This run uses the ASAP7 PDK with modified .lib files. The gates' delay, capacitance and power values were changed, so the results differ from those of the original ASAP7. The other PDK files (.lef, .gds, wire RC) are unchanged.

$ cat src/rtl/pool_pkg.sv
// -----------------------------------------------------------------------------
// pool_pkg
// Shared types and sizing helpers for the streaming pooling stage.
//   pool_mode_e : pooling operator selector (max / floor average)
//   acc_width() : accumulator width needed to sum a full PoolSize x PoolSize
//                 window of BitSize samples without overflow
//   pool_shift(): arithmetic right shift that turns a window sum into its
//                 floor average
// -----------------------------------------------------------------------------
package pool_pkg;

    typedef enum logic {
        POOL_MAX = 1'b0,
        POOL_AVG = 1'b1
    } pool_mode_e;

    function automatic int pool_shift(input int pool_size);
        return 2 * $clog2(pool_size);
    endfunction

    function automatic int acc_width(input int bit_size, input int pool_size);
        return bit_size + pool_shift(pool_size);
    endfunction

endpackage

$ cat src/rtl/pool_lane_combine.sv
// -----------------------------------------------------------------------------
// pool_lane_combine
// Combines one incoming lane sample with that lane's running window value.
// Ports:
//   i_start  : first pixel of a window; the sample replaces the accumulator
//   i_acc    : current accumulator entry (signed, AccW bits)
//   i_sample : incoming signed lane sample (BitSize bits)
//   i_mode   : POOL_MAX keeps the signed maximum, POOL_AVG keeps the sum
//   o_acc    : next accumulator value
// -----------------------------------------------------------------------------
module pool_lane_combine
    import pool_pkg::*;
#(
    parameter int BitSize = 4,
    parameter int AccW    = 6
) (
    input  logic                      i_start,
    input  logic signed [AccW-1:0]    i_acc,
    input  logic signed [BitSize-1:0] i_sample,
    input  pool_mode_e                i_mode,
    output logic signed [AccW-1:0]    o_acc
);

    logic signed [AccW-1:0] w_ext;

    assign w_ext = {{(AccW-BitSize){i_sample[BitSize-1]}}, i_sample};

    always_comb begin
        o_acc = w_ext;
        if (!i_start) begin
            if (i_mode == POOL_MAX) begin
                o_acc = (w_ext > i_acc) ? w_ext : i_acc;
            end else begin
                o_acc = i_acc + w_ext;
            end
        end
    end

endmodule

$ cat src/rtl/pool_stream_layer.sv
// -----------------------------------------------------------------------------
// pool_stream_layer
// Streaming multi-channel non-overlapping pooling (max or floor average).
// Pixels arrive in raster order, all Channels lanes per beat; one pooled pixel
// leaves per PoolSize x PoolSize window, one cycle after its last pixel.
// Ports:
//   clk, res_n            : clock, asynchronous active-low reset
//   in_valid/in_ready     : upstream handshake (in_ready = !out_valid || out_ready)
//   in_data               : lane c at [c*BitSize +: BitSize], signed
//   out_valid/out_ready   : downstream handshake, output held until accepted
//   out_data              : pooled lanes, same packing as in_data
//   out_last              : marks the final pooled pixel of an image
// -----------------------------------------------------------------------------
module pool_stream_layer
    import pool_pkg::*;
#(
    parameter int BitSize    = 4,
    parameter int Channels   = 2,
    parameter int ImageWidth = 4,
    parameter int PoolSize   = 2,
    parameter int Mode       = 0
) (
    input  logic                        clk,
    input  logic                        res_n,
    input  logic                        in_valid,
    output logic                        in_ready,
    input  logic [Channels*BitSize-1:0] in_data,
    output logic                        out_valid,
    input  logic                        out_ready,
    output logic [Channels*BitSize-1:0] out_data,
    output logic                        out_last
);

    localparam int AccW  = acc_width(BitSize, PoolSize);
    localparam int Shift = pool_shift(PoolSize);
    localparam int Log2P = $clog2(PoolSize);
    localparam int NumOw = ImageWidth / PoolSize;
    localparam int CntW  = (ImageWidth > 1) ? $clog2(ImageWidth) : 1;
    localparam int OwW   = (NumOw > 1) ? $clog2(NumOw) : 1;
    localparam pool_mode_e ModeE = (Mode == 1) ? POOL_AVG : POOL_MAX;

    if ((ImageWidth % PoolSize) != 0) begin : g_err_width
        $error("pool_stream_layer: ImageWidth must be a multiple of PoolSize");
    end
    if ((PoolSize < 2) || ((PoolSize & (PoolSize - 1)) != 0)) begin : g_err_pool
        $error("pool_stream_layer: PoolSize must be a power of two >= 2");
    end

    // Max mode keeps a sign-extended sample, so its low bits are the answer;
    // average mode floors the window sum by an arithmetic shift.
    function automatic logic [BitSize-1:0] pool_result(input logic signed [AccW-1:0] acc);
        logic signed [AccW-1:0] shifted;
        shifted = (ModeE == POOL_AVG) ? (acc >>> Shift) : acc;
        return shifted[BitSize-1:0];
    endfunction

    logic [CntW-1:0]                r_col;
    logic [CntW-1:0]                r_row;
    logic signed [AccW-1:0]         r_acc [NumOw][Channels];
    logic                           r_out_valid_p1;
    logic [Channels*BitSize-1:0]    r_out_data_p1;
    logic                           r_out_last_p1;

    logic                           w_accept;
    logic [Log2P-1:0]               w_wc;
    logic [Log2P-1:0]               w_wr;
    logic [OwW-1:0]                 w_ow;
    logic                           w_start;
    logic                           w_done;
    logic                           w_col_end;
    logic                           w_row_end;
    logic signed [AccW-1:0]         w_next [Channels];
    logic [Channels*BitSize-1:0]    w_result;

    assign in_ready  = !r_out_valid_p1 || out_ready;
    assign w_accept  = in_valid && in_ready;
    assign w_wc      = r_col[Log2P-1:0];
    assign w_wr      = r_row[Log2P-1:0];
    assign w_ow      = OwW'(r_col >> Log2P);
    assign w_start   = (w_wc == '0) && (w_wr == '0);
    assign w_done    = (&w_wc) && (&w_wr);
    assign w_col_end = (r_col == CntW'(ImageWidth - 1));
    assign w_row_end = (r_row == CntW'(ImageWidth - 1));

    // Stage p0: combine each lane with its column's accumulator entry
    for (genvar c = 0; c < Channels; c++) begin : g_lane
        pool_lane_combine #(
            .BitSize (BitSize),
            .AccW    (AccW)
        ) u_combine (
            .i_start  (w_start),
            .i_acc    (r_acc[w_ow][c]),
            .i_sample (in_data[c*BitSize +: BitSize]),
            .i_mode   (ModeE),
            .o_acc    (w_next[c])
        );
        assign w_result[c*BitSize +: BitSize] = pool_result(w_next[c]);
    end

    // Stage p1: counters, accumulator row buffer and the output register
    always_ff @(posedge clk or negedge res_n) begin
        if (!res_n) begin
            r_col          <= '0;
            r_row          <= '0;
            r_out_valid_p1 <= 1'b0;
            r_out_data_p1  <= '0;
            r_out_last_p1  <= 1'b0;
            for (int i = 0; i < NumOw; i++) begin
                for (int c = 0; c < Channels; c++) begin
                    r_acc[i][c] <= '0;
                end
            end
        end else begin
            if (w_accept) begin
                for (int c = 0; c < Channels; c++) begin
                    r_acc[w_ow][c] <= w_next[c];
                end
                if (w_col_end) begin
                    r_col <= '0;
                    r_row <= w_row_end ? '0 : r_row + CntW'(1);
                end else begin
                    r_col <= r_col + CntW'(1);
                end
            end

            // A completion reloads the register even while the old value is
            // being popped, so back-to-back windows never bubble.
            if (w_accept && w_done) begin
                r_out_valid_p1 <= 1'b1;
                r_out_data_p1  <= w_result;
                r_out_last_p1  <= w_col_end && w_row_end;
            end else if (out_ready) begin
                r_out_valid_p1 <= 1'b0;
                r_out_last_p1  <= 1'b0;
            end
        end
    end

    assign out_valid = r_out_valid_p1;
    assign out_data  = r_out_data_p1;
    assign out_last  = r_out_last_p1;

endmodule
$ cat config.mk
export PLATFORM = asap7
export DESIGN_NAME = pool_stream_layer
export DESIGN_NICKNAME = d
export VERILOG_FILES = /design/src/rtl/pool_pkg.sv /design/src/rtl/pool_lane_combine.sv /design/src/rtl/pool_stream_layer.sv
export SDC_FILE = /design/constraint.sdc
export NUM_CORES = 1
export LEC_CHECK = 0
export ABC_AREA = 1
export BUFFER_PORTS_ARGS = -buffer_cell BUFx2_ASAP7_75t_R
export CORE_MARGIN = 3
export CORE_UTILIZATION = 61
export CORNER = TC
export CTS_CLUSTER_DIAMETER = 15
export DETAILED_ROUTE_END_ITERATION = 10
export MAX_ROUTING_LAYER = M5
export PLACE_DENSITY = 0.83
export SKIP_CTS_REPAIR_TIMING = 1
export SLEW_MARGIN = 25
export SYNTH_ARGS = -nofsm -noshare
export SYNTH_HDL_FRONTEND = slang
export SYNTH_SLANG_ARGS = --single-unit
export TC_NLDM_LIB_FILES = /design/modified/asap7sc7p5t_AO_RVT_TT_nldm_211120.lib /design/modified/asap7sc7p5t_INVBUF_RVT_TT_nldm_220122.lib /design/modified/asap7sc7p5t_OA_RVT_TT_nldm_211120.lib /design/modified/asap7sc7p5t_SIMPLE_RVT_TT_nldm_211120.lib /design/modified/asap7sc7p5t_SEQ_RVT_TT_nldm_220123.lib
$ cat constraint.sdc
# times in ps, capacitances in fF
create_clock -name clk -period 227 [get_ports clk]
set_input_delay 11.35 -clock clk [delete_from_list [all_inputs] [get_ports clk]]
set_output_delay 11.35 -clock clk [all_outputs]
set_load 0.5 [all_outputs]
$ cat asap7_excerpts/config.mk
# Excerpt of asap7/config.mk
# The design's config.mk overrides what is set with ?=.
export DONT_USE_CELLS          = *x1p*_ASAP7* *xp*_ASAP7*
export DONT_USE_CELLS          += SDF* ICG*
export PLACE_DENSITY ?= 0.60
export MIN_ROUTING_LAYER       ?= M2
export MIN_CLK_ROUTING_LAYER   ?= M4
export MAX_ROUTING_LAYER       ?= M7
$ cat asap7_excerpts/tech.lef
# Excerpt of asap7/lef/asap7_tech_1x_201209.lef
LAYER M2
  TYPE ROUTING ;
  DIRECTION HORIZONTAL ;
  WIDTH 0.018 ;
  PITCH 0.045 0.036 ;
END M2
LAYER M3
  TYPE ROUTING ;
  DIRECTION VERTICAL ;
  PITCH 0.036 ;
  WIDTH 0.018 ;
END M3
LAYER M4
  TYPE ROUTING ;
  DIRECTION HORIZONTAL ;
  PITCH 0.048 ;
  WIDTH 0.024 ;
END M4
LAYER M5
  TYPE ROUTING ;
  DIRECTION VERTICAL ;
  PITCH 0.048 ;
  WIDTH 0.024 ;
END M5
LAYER M6
  TYPE ROUTING ;
  DIRECTION HORIZONTAL ;
  PITCH 0.064 ;
  WIDTH 0.032 ;
END M6
LAYER M7
  TYPE ROUTING ;
  DIRECTION VERTICAL ;
  PITCH 0.064 ;
  WIDTH 0.032 ;
  TYPE ROUTING ;
  DIRECTION VERTICAL ;
END M7
# Excerpt of asap7/lef/asap7sc7p5t_28_R_1x_220121a.lef
SITE asap7sc7p5t
  CLASS CORE ;
  SIZE 0.054 BY 0.270 ;
END asap7sc7p5t
$ cat asap7_excerpts/setRC.tcl
# Excerpt of asap7/setRC.tcl
# kohm/um and fF/um, for estimates until the routed wires are extracted.
set_layer_rc -layer M2 -resistance 4.62311E-02 -capacitance 1.84542E-01
set_layer_rc -layer M3 -resistance 3.63251E-02 -capacitance 1.53955E-01
set_layer_rc -layer M4 -resistance 2.03083E-02 -capacitance 1.89434E-01
set_layer_rc -layer M5 -resistance 1.93005E-02 -capacitance 1.71593E-01
set_layer_rc -layer M6 -resistance 1.18619E-02 -capacitance 1.76146E-01
set_layer_rc -layer M7 -resistance 1.25311E-02 -capacitance 1.47030E-01
set_wire_rc -signal -resistance 3.23151E-02 -capacitance 1.73323E-01
set_wire_rc -clock -resistance 5.13971E-02 -capacitance 1.44549E-01
$ cat asap7_excerpts/modified/cells.lib
/* Modified .lib (not the original ASAP7 values) */
/* An excerpt, not the whole library; the values are the modified ones that the flow read. Cells:
   for some kinds of gate, the type with the most instances after synthesis (run 1). It also covers
   part of the worst setup path after layout (run 1). Some of that path's arcs have their delay
   table, with only the index points near the path's slews and loads. The other tables are samples,
   cut to their first index points. All files have the units and conditions of the first. Everything
   else is left out. */
/* /design/modified/asap7sc7p5t_AO_RVT_TT_nldm_211120.lib (modified) */
library (asap7sc7p5t_AO_RVT_TT_nldm_211120) {
  delay_model : table_lookup;
  capacitive_load_unit (1,ff);
  leakage_power_unit : "1pW";
  time_unit : "1ps";
  voltage_unit : "1V";
  input_threshold_pct_fall : 50;
  input_threshold_pct_rise : 50;
  nom_voltage : 0.7;
  output_threshold_pct_fall : 50;
  output_threshold_pct_rise : 50;
  slew_lower_threshold_pct_fall : 10;
  slew_lower_threshold_pct_rise : 10;
  slew_upper_threshold_pct_fall : 90;
  slew_upper_threshold_pct_rise : 90;
  lu_table_template (delay_template_7x7_x1) {
    variable_1 : input_net_transition;
    variable_2 : total_output_net_capacitance;
  }
  cell (AOI21x1_ASAP7_75t_R) {
    area : 0.11664;
    leakage_power () {
      value : 97.7584;
    }
    pin (Y) {
      direction : output;
      function : "(!A1 * !B) + (!A2 * !B)";
      max_capacitance : 23.04;
      timing () {
        related_pin : "A2";
        timing_sense : negative_unate;
        timing_type : combinational;
        cell_rise (delay_template_7x7_x1) {
          index_1 ("20, 40");
          index_2 ("0.72, 1.44");
          values ( \
            "10.0226, 12.1905", \
            "12.5502, 15.1628" \
          );
        }
      }
    }
    pin (A1) {
      direction : input;
      capacitance : 1.34615;
    }
    pin (A2) {
      direction : input;
      capacitance : 1.16558;
    }
    pin (B) {
      direction : input;
      capacitance : 1.37259;
    }
  }
}
/* /design/modified/asap7sc7p5t_INVBUF_RVT_TT_nldm_220122.lib (modified) */
library (asap7sc7p5t_INVBUF_RVT_TT_nldm_211120) {
  lu_table_template (delay_template_7x7_x1) {
    variable_1 : input_net_transition;
    variable_2 : total_output_net_capacitance;
  }
  cell (BUFx2_ASAP7_75t_R) {
    area : 0.0729;
    leakage_power () {
      value : 102.319;
    }
    pin (Y) {
      direction : output;
      function : "A";
      max_capacitance : 92.16;
    }
    pin (A) {
      direction : input;
      capacitance : 0.582364;
    }
  }
  cell (BUFx6f_ASAP7_75t_R) {
    area : 0.1458;
    pin (Y) {
      direction : output;
      function : "A";
      max_capacitance : 184.32;
      timing () {
        related_pin : "A";
        timing_sense : positive_unate;
        timing_type : combinational;
        cell_rise (delay_template_7x7_x1) {
          index_1 ("5, 10, 20, 40");
          index_2 ("2.88, 5.76, 11.52");
          values ( \
            "8.96023, 10.4373, 13.0314", \
            "10.0161, 11.4902, 14.0879", \
            "12.0326, 13.5006, 16.0876", \
            "15.0733, 16.5863, 19.2017" \
          );
        }
      }
    }
    pin (A) {
      direction : input;
      capacitance : 1.31113;
    }
  }
  cell (INVx1_ASAP7_75t_R) {
    area : 0.04374;
    leakage_power () {
      value : 23.533;
    }
    pin (Y) {
      direction : output;
      function : "!A";
      max_capacitance : 46.08;
      timing () {
        related_pin : "A";
        timing_sense : negative_unate;
        timing_type : combinational;
        cell_fall (delay_template_7x7_x1) {
          index_1 ("10, 20");
          index_2 ("0.72, 1.44, 2.88");
          values ( \
            "7.17311, 9.44843, 13.7982", \
            "9.39867, 12.4381, 17.1136" \
          );
        }
      }
    }
    pin (A) {
      direction : input;
      capacitance : 0.570334;
    }
  }
  cell (INVx6_ASAP7_75t_R) {
    area : 0.11664;
    pin (Y) {
      direction : output;
      function : "!A";
      max_capacitance : 368.64;
      timing () {
        related_pin : "A";
        timing_sense : negative_unate;
        timing_type : combinational;
        cell_rise (delay_template_7x7_x1) {
          index_1 ("5, 10, 20, 40");
          index_2 ("11.52, 23.04, 46.08");
          values ( \
            "10.7908, 17.9939, 32.3126", \
            "12.4938, 19.6815, 34.0224", \
            "15.9739, 23.201, 37.5913", \
            "21.6146, 30.1836, 44.5349" \
          );
        }
      }
    }
    pin (A) {
      direction : input;
      capacitance : 3.20384;
    }
  }
}
/* /design/modified/asap7sc7p5t_OA_RVT_TT_nldm_211120.lib (modified) */
library (asap7sc7p5t_OA_RVT_TT_nldm_211120) {
  lu_table_template (delay_template_7x7_x1) {
    variable_1 : input_net_transition;
    variable_2 : total_output_net_capacitance;
  }
  cell (OAI21x1_ASAP7_75t_R) {
    area : 0.11664;
    leakage_power () {
      value : 79.8484;
    }
    pin (Y) {
      direction : output;
      function : "(!A1 * !A2) + (!B)";
      max_capacitance : 46.08;
      timing () {
        related_pin : "A1";
        timing_sense : negative_unate;
        timing_type : combinational;
        cell_rise (delay_template_7x7_x1) {
          index_1 ("5, 10");
          index_2 ("0.72, 1.44, 2.88");
          values ( \
            "9.81502, 12.5223, 17.8953", \
            "11.2562, 13.9907, 19.3976" \
          );
        }
      }
    }
    pin (A1) {
      direction : input;
      capacitance : 1.13465;
    }
    pin (A2) {
      direction : input;
      capacitance : 0.971547;
    }
    pin (B) {
      direction : input;
      capacitance : 1.2757;
    }
  }
}
/* /design/modified/asap7sc7p5t_SIMPLE_RVT_TT_nldm_211120.lib (modified) */
library (asap7sc7p5t_SIMPLE_RVT_TT_nldm_211120) {
  lu_table_template (delay_template_7x7_x1) {
    variable_1 : input_net_transition;
    variable_2 : total_output_net_capacitance;
  }
  power_lut_template (power_template_7x7_x1) {
    variable_1 : input_transition_time;
    variable_2 : total_output_net_capacitance;
  }
  cell (AND2x2_ASAP7_75t_R) {
    area : 0.08748;
    leakage_power () {
      value : 85.378;
    }
    pin (Y) {
      direction : output;
      function : "(A * B)";
      max_capacitance : 92.16;
      timing () {
        related_pin : "A";
        timing_sense : positive_unate;
        timing_type : combinational;
        cell_rise (delay_template_7x7_x1) {
          index_1 ("5, 10");
          index_2 ("1.44, 2.88, 5.76");
          values ( \
            "10.3994, 12.3171, 15.6488", \
            "11.0477, 12.9596, 16.3041" \
          );
        }
      }
      internal_power () {
        related_pin : "B";
        rise_power (power_template_7x7_x1) {
          index_1 ("5, 10, 20");
          index_2 ("1.44, 2.88, 5.76");
          values ( \
            "0.18035, 0.188515, 0.196875", \
            "0.176866, 0.184942, 0.193494", \
            "0.170592, 0.175278, 0.182736" \
          );
        }
      }
    }
    pin (A) {
      direction : input;
      capacitance : 0.449493;
    }
    pin (B) {
      direction : input;
      capacitance : 0.489479;
    }
  }
  cell (NAND2x1_ASAP7_75t_R) {
    area : 0.08748;
    leakage_power () {
      value : 78.4625;
    }
    pin (Y) {
      direction : output;
      function : "(!A) + (!B)";
      max_capacitance : 46.08;
      timing () {
        related_pin : "A";
        timing_sense : negative_unate;
        timing_type : combinational;
        cell_rise (delay_template_7x7_x1) {
          index_1 ("5, 10");
          index_2 ("0.72, 1.44, 2.88");
          values ( \
            "7.47151, 9.60574, 13.7684", \
            "8.7066, 10.9109, 15.0597" \
          );
        }
      }
    }
    pin (A) {
      direction : input;
      capacitance : 1.0595;
    }
    pin (B) {
      direction : input;
      capacitance : 1.05965;
    }
  }
  cell (NOR2x1_ASAP7_75t_R) {
    area : 0.08748;
    leakage_power () {
      value : 49.2377;
    }
    pin (Y) {
      direction : output;
      function : "(!A * !B)";
      max_capacitance : 46.08;
      timing () {
        related_pin : "B";
        timing_sense : negative_unate;
        timing_type : combinational;
        cell_fall (delay_template_7x7_x1) {
          index_1 ("10, 20, 40");
          index_2 ("0.72, 1.44");
          values ( \
            "5.43653, 6.92502", \
            "7.00926, 8.90046", \
            "9.16698, 11.7446" \
          );
        }
      }
      internal_power () {
        related_pin : "B";
        rise_power (power_template_7x7_x1) {
          index_1 ("5, 10, 20");
          index_2 ("0.72, 1.44");
          values ( \
            "0.223519, 0.2279", \
            "0.216433, 0.223173", \
            "0.211567, 0.215159" \
          );
        }
      }
    }
    pin (A) {
      direction : input;
      capacitance : 0.971319;
    }
    pin (B) {
      direction : input;
      capacitance : 0.986665;
    }
  }
  cell (OR2x2_ASAP7_75t_R) {
    area : 0.08748;
    leakage_power () {
      value : 69.0856;
    }
    pin (Y) {
      direction : output;
      function : "(A) + (B)";
      max_capacitance : 92.16;
      timing () {
        related_pin : "B";
        timing_sense : positive_unate;
        timing_type : combinational;
        cell_fall (delay_template_7x7_x1) {
          index_1 ("5, 10");
          index_2 ("2.88, 5.76, 11.52, 23.04");
          values ( \
            "15.1845, 18.4739, 24.2888, 35.331", \
            "15.963, 19.2658, 25.0891, 36.1386" \
          );
        }
      }
    }
    pin (A) {
      direction : input;
      capacitance : 0.643531;
    }
    pin (B) {
      direction : input;
      capacitance : 0.66137;
    }
  }
  cell (TIEHIx1_ASAP7_75t_R) {
    area : 0.04374;
    leakage_power () {
      value : 0.36827;
    }
    pin (H) {
      direction : output;
      function : "1";
    }
  }
  cell (XOR2x2_ASAP7_75t_R) {
    area : 0.16038;
    leakage_power () {
      value : 110.076;
    }
    pin (Y) {
      direction : output;
      function : "(A * !B) + (!A * B)";
      max_capacitance : 92.16;
      timing () {
        related_pin : "A";
        timing_sense : positive_unate;
        timing_type : combinational;
        when : "!B";
        cell_rise (delay_template_7x7_x1) {
          index_1 ("5, 10");
          index_2 ("1.44, 2.88");
          values ( \
            "14.7823, 17.2893", \
            "15.5564, 18.0617" \
          );
        }
      }
    }
    pin (A) {
      direction : input;
      capacitance : 0.939254;
    }
    pin (B) {
      direction : input;
      capacitance : 0.991472;
    }
  }
}
/* /design/modified/asap7sc7p5t_SEQ_RVT_TT_nldm_220123.lib (modified) */
library (asap7sc7p5t_SEQ_RVT_TT_nldm_220123) {
  lu_table_template (delay_template_7x7) {
    variable_1 : input_net_transition;
    variable_2 : total_output_net_capacitance;
  }
  power_lut_template (passive_power_template_7x1) {
    variable_1 : input_transition_time;
  }
  cell (DFFASRHQNx1_ASAP7_75t_R) {
    area : 0.37908;
    leakage_power () {
      value : 233.73;
    }
    pin (QN) {
      direction : output;
      function : "IQN";
      max_capacitance : 46.08;
      timing () {
        related_pin : "CLK";
        timing_sense : non_unate;
        timing_type : rising_edge;
        cell_fall (delay_template_7x7) {
          index_1 ("20, 40");
          index_2 ("1.44, 2.88, 5.76");
          values ( \
            "46.7805, 53.5066, 63.4459", \
            "50.9726, 57.7007, 67.643" \
          );
        }
      }
    }
    pin (CLK) {
      direction : input;
      capacitance : 0.569366;
      internal_power () {
        when : "(!D * !RESETN * !SETN * !QN)";
        rise_power (passive_power_template_7x1) {
          index_1 ("5, 10");
          values ( \
            "0.269684, 0.266749" \
          );
        }
      }
    }
    pin (D) {
      direction : input;
      capacitance : 0.690865;
    }
    pin (RESETN) {
      direction : input;
      capacitance : 0.909942;
    }
    pin (SETN) {
      direction : input;
      capacitance : 1.32772;
    }
    ff (IQN,IQNN) {
      clear : "!SETN";
      clocked_on : "CLK";
      next_state : "!D";
      preset : "!RESETN";
    }
  }
}
# results with the modified .lib
Cells and area after synthesis (run 1), for the excerpt's cell types
- instances and area (library cell ; number ; area of all instances (um^2)):
    NOR2x1 ; 90 ; 7.873
    INVx1 ; 42 ; 1.837
    DFFASRHQNx1 ; 38 ; 14.405
    AND2x2 ; 24 ; 2.100
    NAND2x1 ; 12 ; 1.050
    AOI21x1 ; 9 ; 1.050
    BUFx2 ; 5 ; 0.364
    XOR2x2 ; 3 ; 0.481
    OR2x2 ; 3 ; 0.262
    INVx6 ; 1 ; 0.117
    OAI21x1 ; 1 ; 0.117
    TIEHIx1 ; 1 ; 0.044
    types not in the excerpt (12) ; 74 ; 10.031
    total ; 303 ; 39.730

Slew, load and delay along the final worst setup path (run 1)
Extracted parasitics: loads include the wires, and delays are computed at the effective capacitance, not at the whole load.
- kind: register -> register
- clock arrival at the launching flip-flop: 32.2 ps
- arc by arc (library cell ; timing arc ; edge in and out ; input wire delay (ps) ; input transition (ps) ; fanout ; output load (fF) ; cell delay (ps) ; arrival at the output (ps)):
    DFFASRHQNx1 ; CLK to QN ; rise to fall ; 0.0 ; 25.3 ; 2 ; 2.09 ; 50.8 ; 83.1
    BUFx6f ; A to Y ; fall to fall ; 0.2 ; 24.5 ; 15 ; 15.48 ; 18.2 ; 101.4
    INVx6 ; A to Y ; fall to rise ; 1.4 ; 15.4 ; 11 ; 12.07 ; 14.2 ; 117.0
    NOR2x1 ; B to Y ; rise to fall ; 1.4 ; 21.2 ; 1 ; 1.14 ; 8.2 ; 126.6
    NOR2x1 ; B to Y ; fall to rise ; 0.1 ; 9.3 ; 2 ; 1.87 ; 8.5 ; 135.2
    INVx1 ; A to Y ; rise to fall ; 0.1 ; 12.6 ; 2 ; 2.22 ; 12.5 ; 147.8
    AOI21x1 ; A1 to Y ; fall to rise ; 0.2 ; 17.1 ; 1 ; 1.23 ; 10.5 ; 158.5
    NOR2x1 ; B to Y ; rise to fall ; 0.1 ; 14.3 ; 1 ; 0.74 ; 6.1 ; 164.7
    OR2x2 ; B to Y ; fall to fall ; 0.1 ; 6.1 ; 10 ; 9.08 ; 21.8 ; 186.6
    AOI21x1 ; A2 to Y ; fall to rise ; 0.4 ; 22.3 ; 1 ; 1.33 ; 12.2 ; 199.1
    BUFx6f ; A to Y ; rise to rise ; 0.0 ; 16.4 ; 7 ; 9.93 ; 14.0 ; 213.2
    NOR3x1 ; A to Y ; rise to fall ; 0.8 ; 12.8 ; 1 ; 1.03 ; 7.3 ; 221.3
    NOR2x1 ; B to Y ; fall to rise ; 0.1 ; 19.4 ; 1 ; 0.77 ; 7.4 ; 228.8
- data arrival time: 228.8 ps
- required time: 246.4 ps
- slack: 17.6 ps

# results with the modified .lib
==> metrics, run 1 <==
Max VDD drop 8.798 mV; max cap viols 0; hpwl dp 527 um; io pins 23; Place WS 5.945 ps; RSZ-0062 raised after global routing no; GRT overflow 0; initial detailed-routing violation count 58; Core Area 63.00 sq um; Post-DP Area 43.81 sq um; ANT cells 0; final hold viol count 0; H-Tree Depth 2; Top FF cell, synth DFFASRHQNx1; Slew @ Worst Pin about 130 ps; Die Y 14.07 um; design area 44.72 sq um; first-pass GRT wire length 1100 um; Final WS setup 17.58 ps; Static Leak 17.36 nW; cell mode on critical path NOR2x1; status complete, no violations; R2R Path End r_acc[23]; Comb power frac 67.8%; P_int 0.8362 mW; number of global-route vias before repair 2394; Final Cycle Share 92.26%; Antenna Nets Post-Route 0; crit-path max FO 15; Synth Warn # 1; Final Critical Period about 210 ps; clock power share 7.0%; PortBufs 22; setup violators final 0; Num CTS Buffers 5; Worst R2R Start r_col[1]; Async S/R FF share, synth 100.0%; worst path bufs/invs 4; area grow syn2layout 12.55%; Largest delay share family, worst path simple AND/OR/NAND/NOR gates; share of layout cells above drive strength 1 20.05%; Syn Area/Cell approximately 0.13 sq um; crit path DAT 229 ps; Core Util, Final 70.98%; clock buffer depth 2; critical-path cell list BUFx6f > INVx6 > NOR2x1 > NOR2x1 > INVx1 > AOI21x1 > NOR2x1 > OR2x2 > AOI21x1 > BUFx6f > NOR3x1 > NOR2x1; switching share of total power 47.42%; switching power 0.7540 mW; Final Wtd Congestion 0.6075; synthesized cell area 39.73 sq um; largest net degree at the start of global routing 39; r2r setup slk 18 ps; CTS tree done; DRC errors left 0; Wirelength per Cell 1.588 um; Critical-path top delay cell DFFASRHQNx1; register bit total from synthesis 38; Slew headroom between 50% and 60%; Distinct cells, synth 24; root buffer cell BUFx2; die width ~14 um; clock sink count 38; Initial Utilization 63.06%; Mapped Cells ~300; total track usage about 5.5%; # fillers 383; peak per-stage delay on the critical path 51 ps; drt total wl between 600 and 700 um; setup total negative slack 0 ps; critical path launch point type flop; CP Capture Type flop; register area share after synthesis 36.26%; Worst Skew 4.404 ps; CP Class flop to flop; detailed-router iteration count before antenna repair 4; CP required 246 ps; vias per cell 5.946; PwrDens between 30000 and 40000 nW/um^2; Clk pin slew, worst setup/hold paths 26 ps; # rows 29; nets 380; Worst-Skew Late Latency 34 ps; fmax 4.775 GHz; vias around 2500; R2R depth 12; Final Max Slew Viols 0; hold crit path type input pin to async pin; Die ar. between 150 and 200 sq um; sequential share of power between 20% and 30%
-- how the worst max path moves through the flow --
| stage | startpoint | to | slack [ps] | depth (start not counted) |
|---|---|---|---|---|
| 6_report | r_col[1] | r_acc[23] | 18 | 12 |
| 5_1_grt | r_col[1] | r_acc[18] | 10 | 10 |
| 4_1_cts | r_col[1] | r_acc[21] | 2 | 11 |
| 3_5_place_dp | r_col[1] | r_acc[21] | 6 | 11 |
| 3_3_place_gp | r_col[1] | r_acc[21] | 13 | 11 |
| 2_1_floorplan | r_col[1] | out_data[3] | 24 | 12 |
-- flip-flops by register name, summed over array words and instances (netlist names) --
register / flops
r_acc: 24
out_data: 8
out_valid: 1
out_last: 1
r_col: 2
r_row: 2
-- area by class of cell --
cell class                      instances  area, sq um  area share, %
Inverter                               46        2.143          4.793
Multi-Input combinational cell        208        21.81          48.78
Clock inverter                          3       0.1750         0.3913
Tie cell                               38        1.662          3.717
Timing Repair Buffer                   31        2.464          5.510
Clock buffer                            5       0.3645         0.8151
Sequential cell                        38        14.41          32.21
Tap cell                               58        1.691          3.782
-- Yosys cell counts, drive strengths merged (5+ instances only) --
cell	n	area share [%]
NOR2	90	20
INV	46	5.4
NOR3	39	16
DFFASRHQN	38	36
AND2	24	5.3
AND3	13	2.9
NAND2	13	3.0
BUF	10	3.3
AOI21	9	2.6
AND4	5	1.3
AO21	5	1.1
-- worst register-to-register path, stage by stage (launching register included) --
cell and delay [ps]:
DFFASRHQNx1 51, BUFx6f 18, INVx6 16, NOR2x1 10
NOR2x1 9, INVx1 13, AOI21x1 11, NOR2x1 6
OR2x2 22, AOI21x1 13, BUFx6f 14, NOR3x1 8
NOR2x1 8
-- metrics by stage --
| stage | cells | total power [mW] | hold slack (ps) |
|---|---|---|---|
| 5_1_grt | 427 | 1.660 | 2.261 |
| 2_1_floorplan | 340 | 1.403 | -4.310 |
| 6_report | 427 | 1.590 | 0.8070 |
| 3_5_place_dp | 415 | 1.477 | 38.11 |
| 3_3_place_gp | 415 | 1.462 | 37.02 |
| 4_1_cts | 423 | 1.587 | -1.639 |
-- placed cells by master (no fill, tap or decap), types with 2 or more instances in the layout --
master / Yosys / routed
AND2x2: 24 / 24
NAND2x1: 12 / 12
INVx1: 42 / 43
DFFASRHQNx1: 38 / 38
NOR2x1: 90 / 90
AND4x1: 5 / 5
AO21x1: 5 / 5
BUFx3: 2 / 4
OR2x2: 3 / 3
TIEHIx1: 1 / 38
AND3x1: 13 / 13
INVx3: 1 / 2
NOR3x1: 39 / 39
BUFx2: 5 / 30
BUFx6f: 0 / 2
INVx2: 2 / 3
XOR2x2: 3 / 3
AOI21x1: 9 / 9
-- routing by layer --
layer  vias up  part of all wire, %  global-route usage, %  routed length [um]
M5           0                  3.5                  1.283                  24
M1        1026                    -                      -                   -
M2        1360                   37                  9.150                 250
M3         131                   49                  8.534                 331
M6           0                    0                      -                   0
M7           -                    0                      -                   0
M4          22                   11                  1.703                  72
-- kinds of logic after synthesis --
logic type | after synthesis | share of synthesized area, %
DFF | 38 | 36.26
and+or+nand+nor | 187 | 48.66
xor gates and xnor gates | 3 | 1.211
buffers and inverters | 56 | 8.734
other | 1 | 0.1101
AOI/OAI and AO/OA | 18 | 5.028
-- power groups by stage --
| stage | sequential (mW) | combinational, mW | clock [mW] |
|---|---|---|---|
| floorplan | 0.401 | 1.00 | 0 |
| global placement | 0.406 | 1.06 | 0 |
| detailed placement | 0.408 | 1.07 | 0 |
| CTS | 0.401 | 1.07 | 0.113 |
| global route | 0.406 | 1.14 | 0.118 |
| finish | 0.400 | 1.08 | 0.111 |
No activity file was read; power rests on OpenSTA's default activity.
==> run 2, diff against run 1 <==
Settings changed: CORE_UTILIZATION 61 to 62, CTS_BUF_LIST set to BUFx8_ASAP7_75t_R, PLACE_DENSITY 0.83 to 0.85.
# results with the modified .lib
==> run 2 against run 1 <==
  * Flip-flop and latch count stayed put
  * Clock power is 61% higher
  * Largest cell class unchanged
  * Count of clock-buffer cells in the layout stayed put
  * Cell count is 1.6% lower
==> metrics, run 2 (synthesis gave the netlist of run 1 again) <==
Slew headroom 61.34% (+3.1 points); initial detailed-routing violation count 64 (+10%); CTS tree done; setup total negative slack 0 ps (unchanged); clock buffer depth 2 (unchanged); crit path DAT 227 ps (-2 ps); Final Wtd Congestion 0.5993 (-1.3%); CP Capture Type flop; vias per cell 6.086 (+2.3%); Worst Hold Slack 2.268 ps (+1.461 ps); switching share of total power 45.72% (-1.7 points); clock power share 10.8% (+3.8 points); Slew @ Worst Pin 123.7 ps (-9.961 ps); GRT overflow 0 (unchanged); Placed Cells incl. Taps 412 (-0.72%); Initial Utilization 66.20% (+3.1 points); detailed-router iteration count before antenna repair 3 (-1); CP required 243 ps (-3 ps); number of flip-flops in the largest register 24 (unchanged); root buffer cell BUFx8; switching power 0.7596 mW (+0.74%); share of layout cells above drive strength 1 18.68% (-1.4 points); CP Class flop to flop; Clk pin slew, worst setup/hold paths 12 ps (-14 ps); max cap viols 0 (unchanged); r2r setup slk 16 ps (about the same); hold crit path type input pin to async pin; most common cell after layout, fill and taps aside NOR2x1; Worst Skew 2.459 ps (-1.945 ps); # fillers 323 (-16%); total track usage 5.771% (+0.23 points); fmax 4.748 GHz (-0.58%); Static Leak 17.72 nW (+2.1%); CP Launch Point r_col[1]; R2R depth 11 (-1); Top reg by flops r_acc; io pins 23 (unchanged); # rows 28 (-3.4%); Antenna Nets Post-Route 0 (unchanged); hpwl dp 522.5 um (-0.85%); critical path launch point type flop; drt total wl 704 um (+3.8%); number of global-route vias before repair 2371 (-0.96%); largest net degree at the start of global routing 39 (unchanged); R2R Path End out_data[7]; Wirelength per Cell 1.676 um (+5.6%); area grow syn2layout 12.70%; Final Cycle Share 92.79% (+0.53 points); status complete, no violations; Setup crit end out_data[7]; setup violators final 0 (unchanged); Worst-Skew Late Latency 30 ps (-4 ps); P_int 0.9016 mW (+7.8%); crit-path max FO 26 (+11); Non-Filler Instances 420 (-1.6%); Final Critical Period 210.6 ps (+1.212 ps); Max VDD drop 9.436 mV (+7.3%); sequential share of power 24.3% (-0.9 points); RSZ-0062 raised after global routing no; PortBufs 22 (unchanged); first-pass GRT wire length 1148 um (+4.4%); H-Tree Depth 2 (unchanged); PwrDens 37100 nW/um^2 (+4.3%); nets 376 (-1.1%); Die ar. 196.1 sq um (-0.92%); ANT cells 0 (unchanged); vias 2556 (+0.67%); DRC errors left 0 (unchanged); Num CTS Buffers 5 (unchanged); Worst R2R Start r_col[1]; final hold viol count 0 (unchanged); die width 14.01 um (-0.46%); Core Area 60.01 sq um (-4.7%); Comb power frac 64.9% (-2.9 points); most frequent cells in the layout 90 x NOR2x1, 44 x INVx1, 39 x NOR3x1; clock sink count 38 (unchanged); Die Y 14.01 um (-0.46%); Final Max Slew Viols 0 (unchanged)
## run 2: per-stage QoR
stage / util (%) / area, sq um / power (mW) / worst slack (ps)
final: 74.61 / 44.78 / 1.661 / 16.37
after global routing: 74.61 / 44.78 / 1.728 / 5.651
after CTS: 74.37 / 44.63 / 1.652 / 7.178
after detailed placement: 72.76 / 43.67 / 1.468 / 8.137
after global placement: 72.76 / 43.67 / 1.456 / 11.28
after floorplan: - / 41.35 / 1.403 / 24.11
## run 2: worst max-delay path: stages (launching register included)
cell and delay (ps):
DFFASRHQNx1 43, BUFx6f 21, INVx6 15, NAND2x1 15, AND3x1 14, NOR2x1 6, NOR2x1 9, AND2x2 12
NOR3x1 14, NOR2x1 24, NOR3x1 13, NOR2x1 7
## run 2: metal layers
metal  wire length [um]  GRT usage (%)  up-vias  part of all wire [%]
M6                    0              -        0                     0
M5                   29          1.451        0                   4.1
M2                  283          10.68     1392                    40
M4                   78          1.851       21                    11
M7                    0              -        -                     0
M1                    -              -     1017                     -
M3                  312          7.744      126                    44
## run 2: worst min path at each step
stage | start | to | slack (ps)
floorplan | res_n | out_data[0] | -4
global placement | out_ready | out_last | 37
detailed placement | res_n | r_acc[1] | 38
CTS | out_ready | out_last | 6
global route | out_ready | out_last | 7
finish | res_n | r_acc[1] | 2
## run 2: final cells by class
cell class	instances	area [sq um]	area share, %
tie	38	1.662	3.712
clock inverter	2	0.08748	0.1954
multi-input combinational	208	21.81	48.71
tap	56	1.633	3.647
timing repair buffer	27	2.158	4.819
inverter	46	2.143	4.787
clock buffer	5	0.8748	1.954
sequential	38	14.41	32.17
## run 2: power groups by stage
stage | registers [mW] | logic (mW) | clock network [mW]
after floorplan | 0.401 | 1.00 | 0
after global placement | 0.406 | 1.05 | 0
after detailed placement | 0.407 | 1.06 | 0
after CTS | 0.404 | 1.07 | 0.181
after global routing | 0.408 | 1.13 | 0.187
final | 0.403 | 1.08 | 0.179
==> run 3, diff against run 2 <==
Settings changed: CORE_UTILIZATION 62 to 63, PLACE_DENSITY 0.85 to 0.86.
Clock period 227 ps to 250 ps, I/O delays scaled along.
# results with the modified .lib
==> run 3 against run 2 <==
  * Sequential share of layout area is 0.084 points higher
  * Clock skew is 0.42 ps lower
  * Die area is 0.91% lower
  * First-iteration DRC count is 17% lower
  * Worst setup slack better by 9.5 ps
  * Count of clock-buffer cells in the layout stayed put
  * Total power is 9.7% lower
  * Sequential power is 8.9% lower
  * Register-to-register slack better by 9.5 ps
  * Global-route usage is 0.072 points higher
  * Highest routed layer unchanged
==> metrics, run 3 (synthesis gave the netlist of run 1 again) <==
nets 375 (-0.27%); M2 WL 277 um (-2.1%); RSZ-0062 raised after global routing no; M4 wire len 65 um (-17%); first-pass GRT wire length 1146 um (-0.17%); area grow syn2layout 12.40%; H-Tree Depth 2 (unchanged); CP Class flop to flop; largest net degree at the start of global routing 39 (unchanged); Place WS 29.59 ps (+21.46 ps); Num CTS Buffers 5 (unchanged); r2r setup slk 26 ps (+10 ps); ANT cells 0 (unchanged); share of layout cells above drive strength 1 18.96% (+0.27 points); crit-path max FO 13 (-50%); Final Wtd Congestion 0.6237 (+4.1%); Wirelength per Cell 1.664 um (-0.71%); Antenna Nets Post-Route 0 (unchanged); Final Cycle Share 89.63% (-3.2 points); number of flip-flops in the largest register 24 (unchanged); io pins 23 (unchanged); top routing layer in use M5; Initial Utilization 66.66% (+0.45 points); GRT overflow 0 (unchanged); Max VDD drop 7.881 mV (-16%); Static Leak 17.49 nW (-1.3%); setup total negative slack 0 ps (unchanged); hpwl dp 548.6 um (+5.0%); fmax 4.463 GHz (-6.0%); hold crit path type input pin to async pin; Die ar. 194.4 sq um (-0.91%); Worst R2R Start r_col[1]; clock buffer depth 2 (unchanged); detailed-router iteration count before antenna repair 4 (+1); max cap viols 0 (unchanged); PortBufs 22 (unchanged); # rows 28 (unchanged); Final Max Slew Viols 0 (unchanged); CP Capture Type flop; M3 wire length 325 um (+4.2%); initial detailed-routing violation count 53 (-17%); R2R depth 11 (unchanged); vias per cell 5.900 (-3.1%); clock sink count 38 (unchanged); Clk pin slew, worst setup/hold paths 12 ps (about the same); crit path DAT 240 ps (+13 ps); Final WS setup 25.91 ps (+9.548 ps); Slew @ Worst Pin 130.9 ps (+7.204 ps); Worst-Skew Late Latency 30 ps (about the same); Core Area 59.60 sq um (-0.68%); final hold viol count 0 (unchanged); Top reg by flops r_acc; PwrDens 33610 nW/um^2 (-9.4%); Setup crit end r_acc[21]; root buffer cell BUFx8; most frequent cells in the layout 90 x NOR2x1, 43 x INVx1, 39 x NOR3x1; status complete, no violations; DRC errors left 0 (unchanged); CP Launch Point r_col[1]; R2R Path End r_acc[21]; setup violators final 0 (unchanged); most common cell after layout, fill and taps aside NOR2x1; Final Critical Period 224.1 ps (+13.45 ps); vias 2478 (-3.1%); number of global-route vias before repair 2366 (-0.21%); CP required 266 ps (+23 ps); die width 13.94 um (-0.46%); Worst Skew 2.037 ps (-0.4226 ps); Die Y 13.94 um (-0.46%); # fillers 299 (-7.4%); critical path launch point type flop; drt total wl 699 um (-0.71%); CTS tree done; total track usage 5.842% (+0.072 points); Slew headroom 59.09% (-2.3 points)
-- run 3: changes by cell type in the layout (fill, tap and decap cells not counted) --
cell and delta:
INVx2 +1, INVx1 -1, BUFx6f -2, INVx3 +1, BUFx3 +1
-- run 3: worst max-delay path, stage by stage (launching register included) --
cell and delay [ps]:
DFFASRHQNx1 45, BUFx3 22, INVx6 16, NOR2x1 8
NOR2x1 8, INVx1 12, AOI21x1 10, NOR2x1 6
OR2x2 22, AOI21x1 35, NOR3x1 14, NOR2x1 8
-- run 3: power by group --
group / total, mW / switching (mW) / internal (mW)
clock network: 0.168 / 0.0703 / 0.0980
registers: 0.367 / 0.0420 / 0.325
logic: 0.966 / 0.578 / 0.388
-- run 3: final cells by class --
cell class	instances	area [sq um]	area share, %
multi-input combinational	208	21.81	48.84
sequential	38	14.41	32.26
inverter	46	2.143	4.799
timing repair buffer	26	1.954	4.375
tie	38	1.662	3.722
tap	56	1.633	3.657
clock buffer	5	0.8748	1.959
clock inverter	3	0.1750	0.3918
-- run 3: how the worst min path moves through the flow --
stage / from / endpoint / slack [ps] / depth (start not counted)
6_report: res_n / r_acc[1] / 0.2 / 1
5_1_grt: out_ready / out_last / 6 / 3
4_1_cts: out_ready / out_last / 6 / 3
3_5_place_dp: out_ready / out_last / 38 / 3
3_3_place_gp: out_ready / out_last / 38 / 3
2_1_floorplan: res_n / out_data[0] / -3 / 0
-- run 3: layer usage --
metal	global-route usage [%]	up-vias
M1	-	1016
M2	10.11	1328
M3	8.555	113
M4	1.666	21
M5	1.486	0
M6	-	0
M7	-	-
-- run 3: through the flow --
stage / util, % / cells / instance area, sq um / hold WS (ps) / power, mW
after floorplan: - / 340 / 41.35 / -3.160 / 1.274
after global placement: 73.17 / 412 / 43.61 / 38.00 / 1.323
after detailed placement: 73.17 / 412 / 43.61 / 37.94 / 1.335
after CTS: 74.93 / 420 / 44.66 / 6.421 / 1.506
after global routing: 74.93 / 420 / 44.66 / 5.978 / 1.561
final: 74.93 / 420 / 44.66 / 0.1837 / 1.501
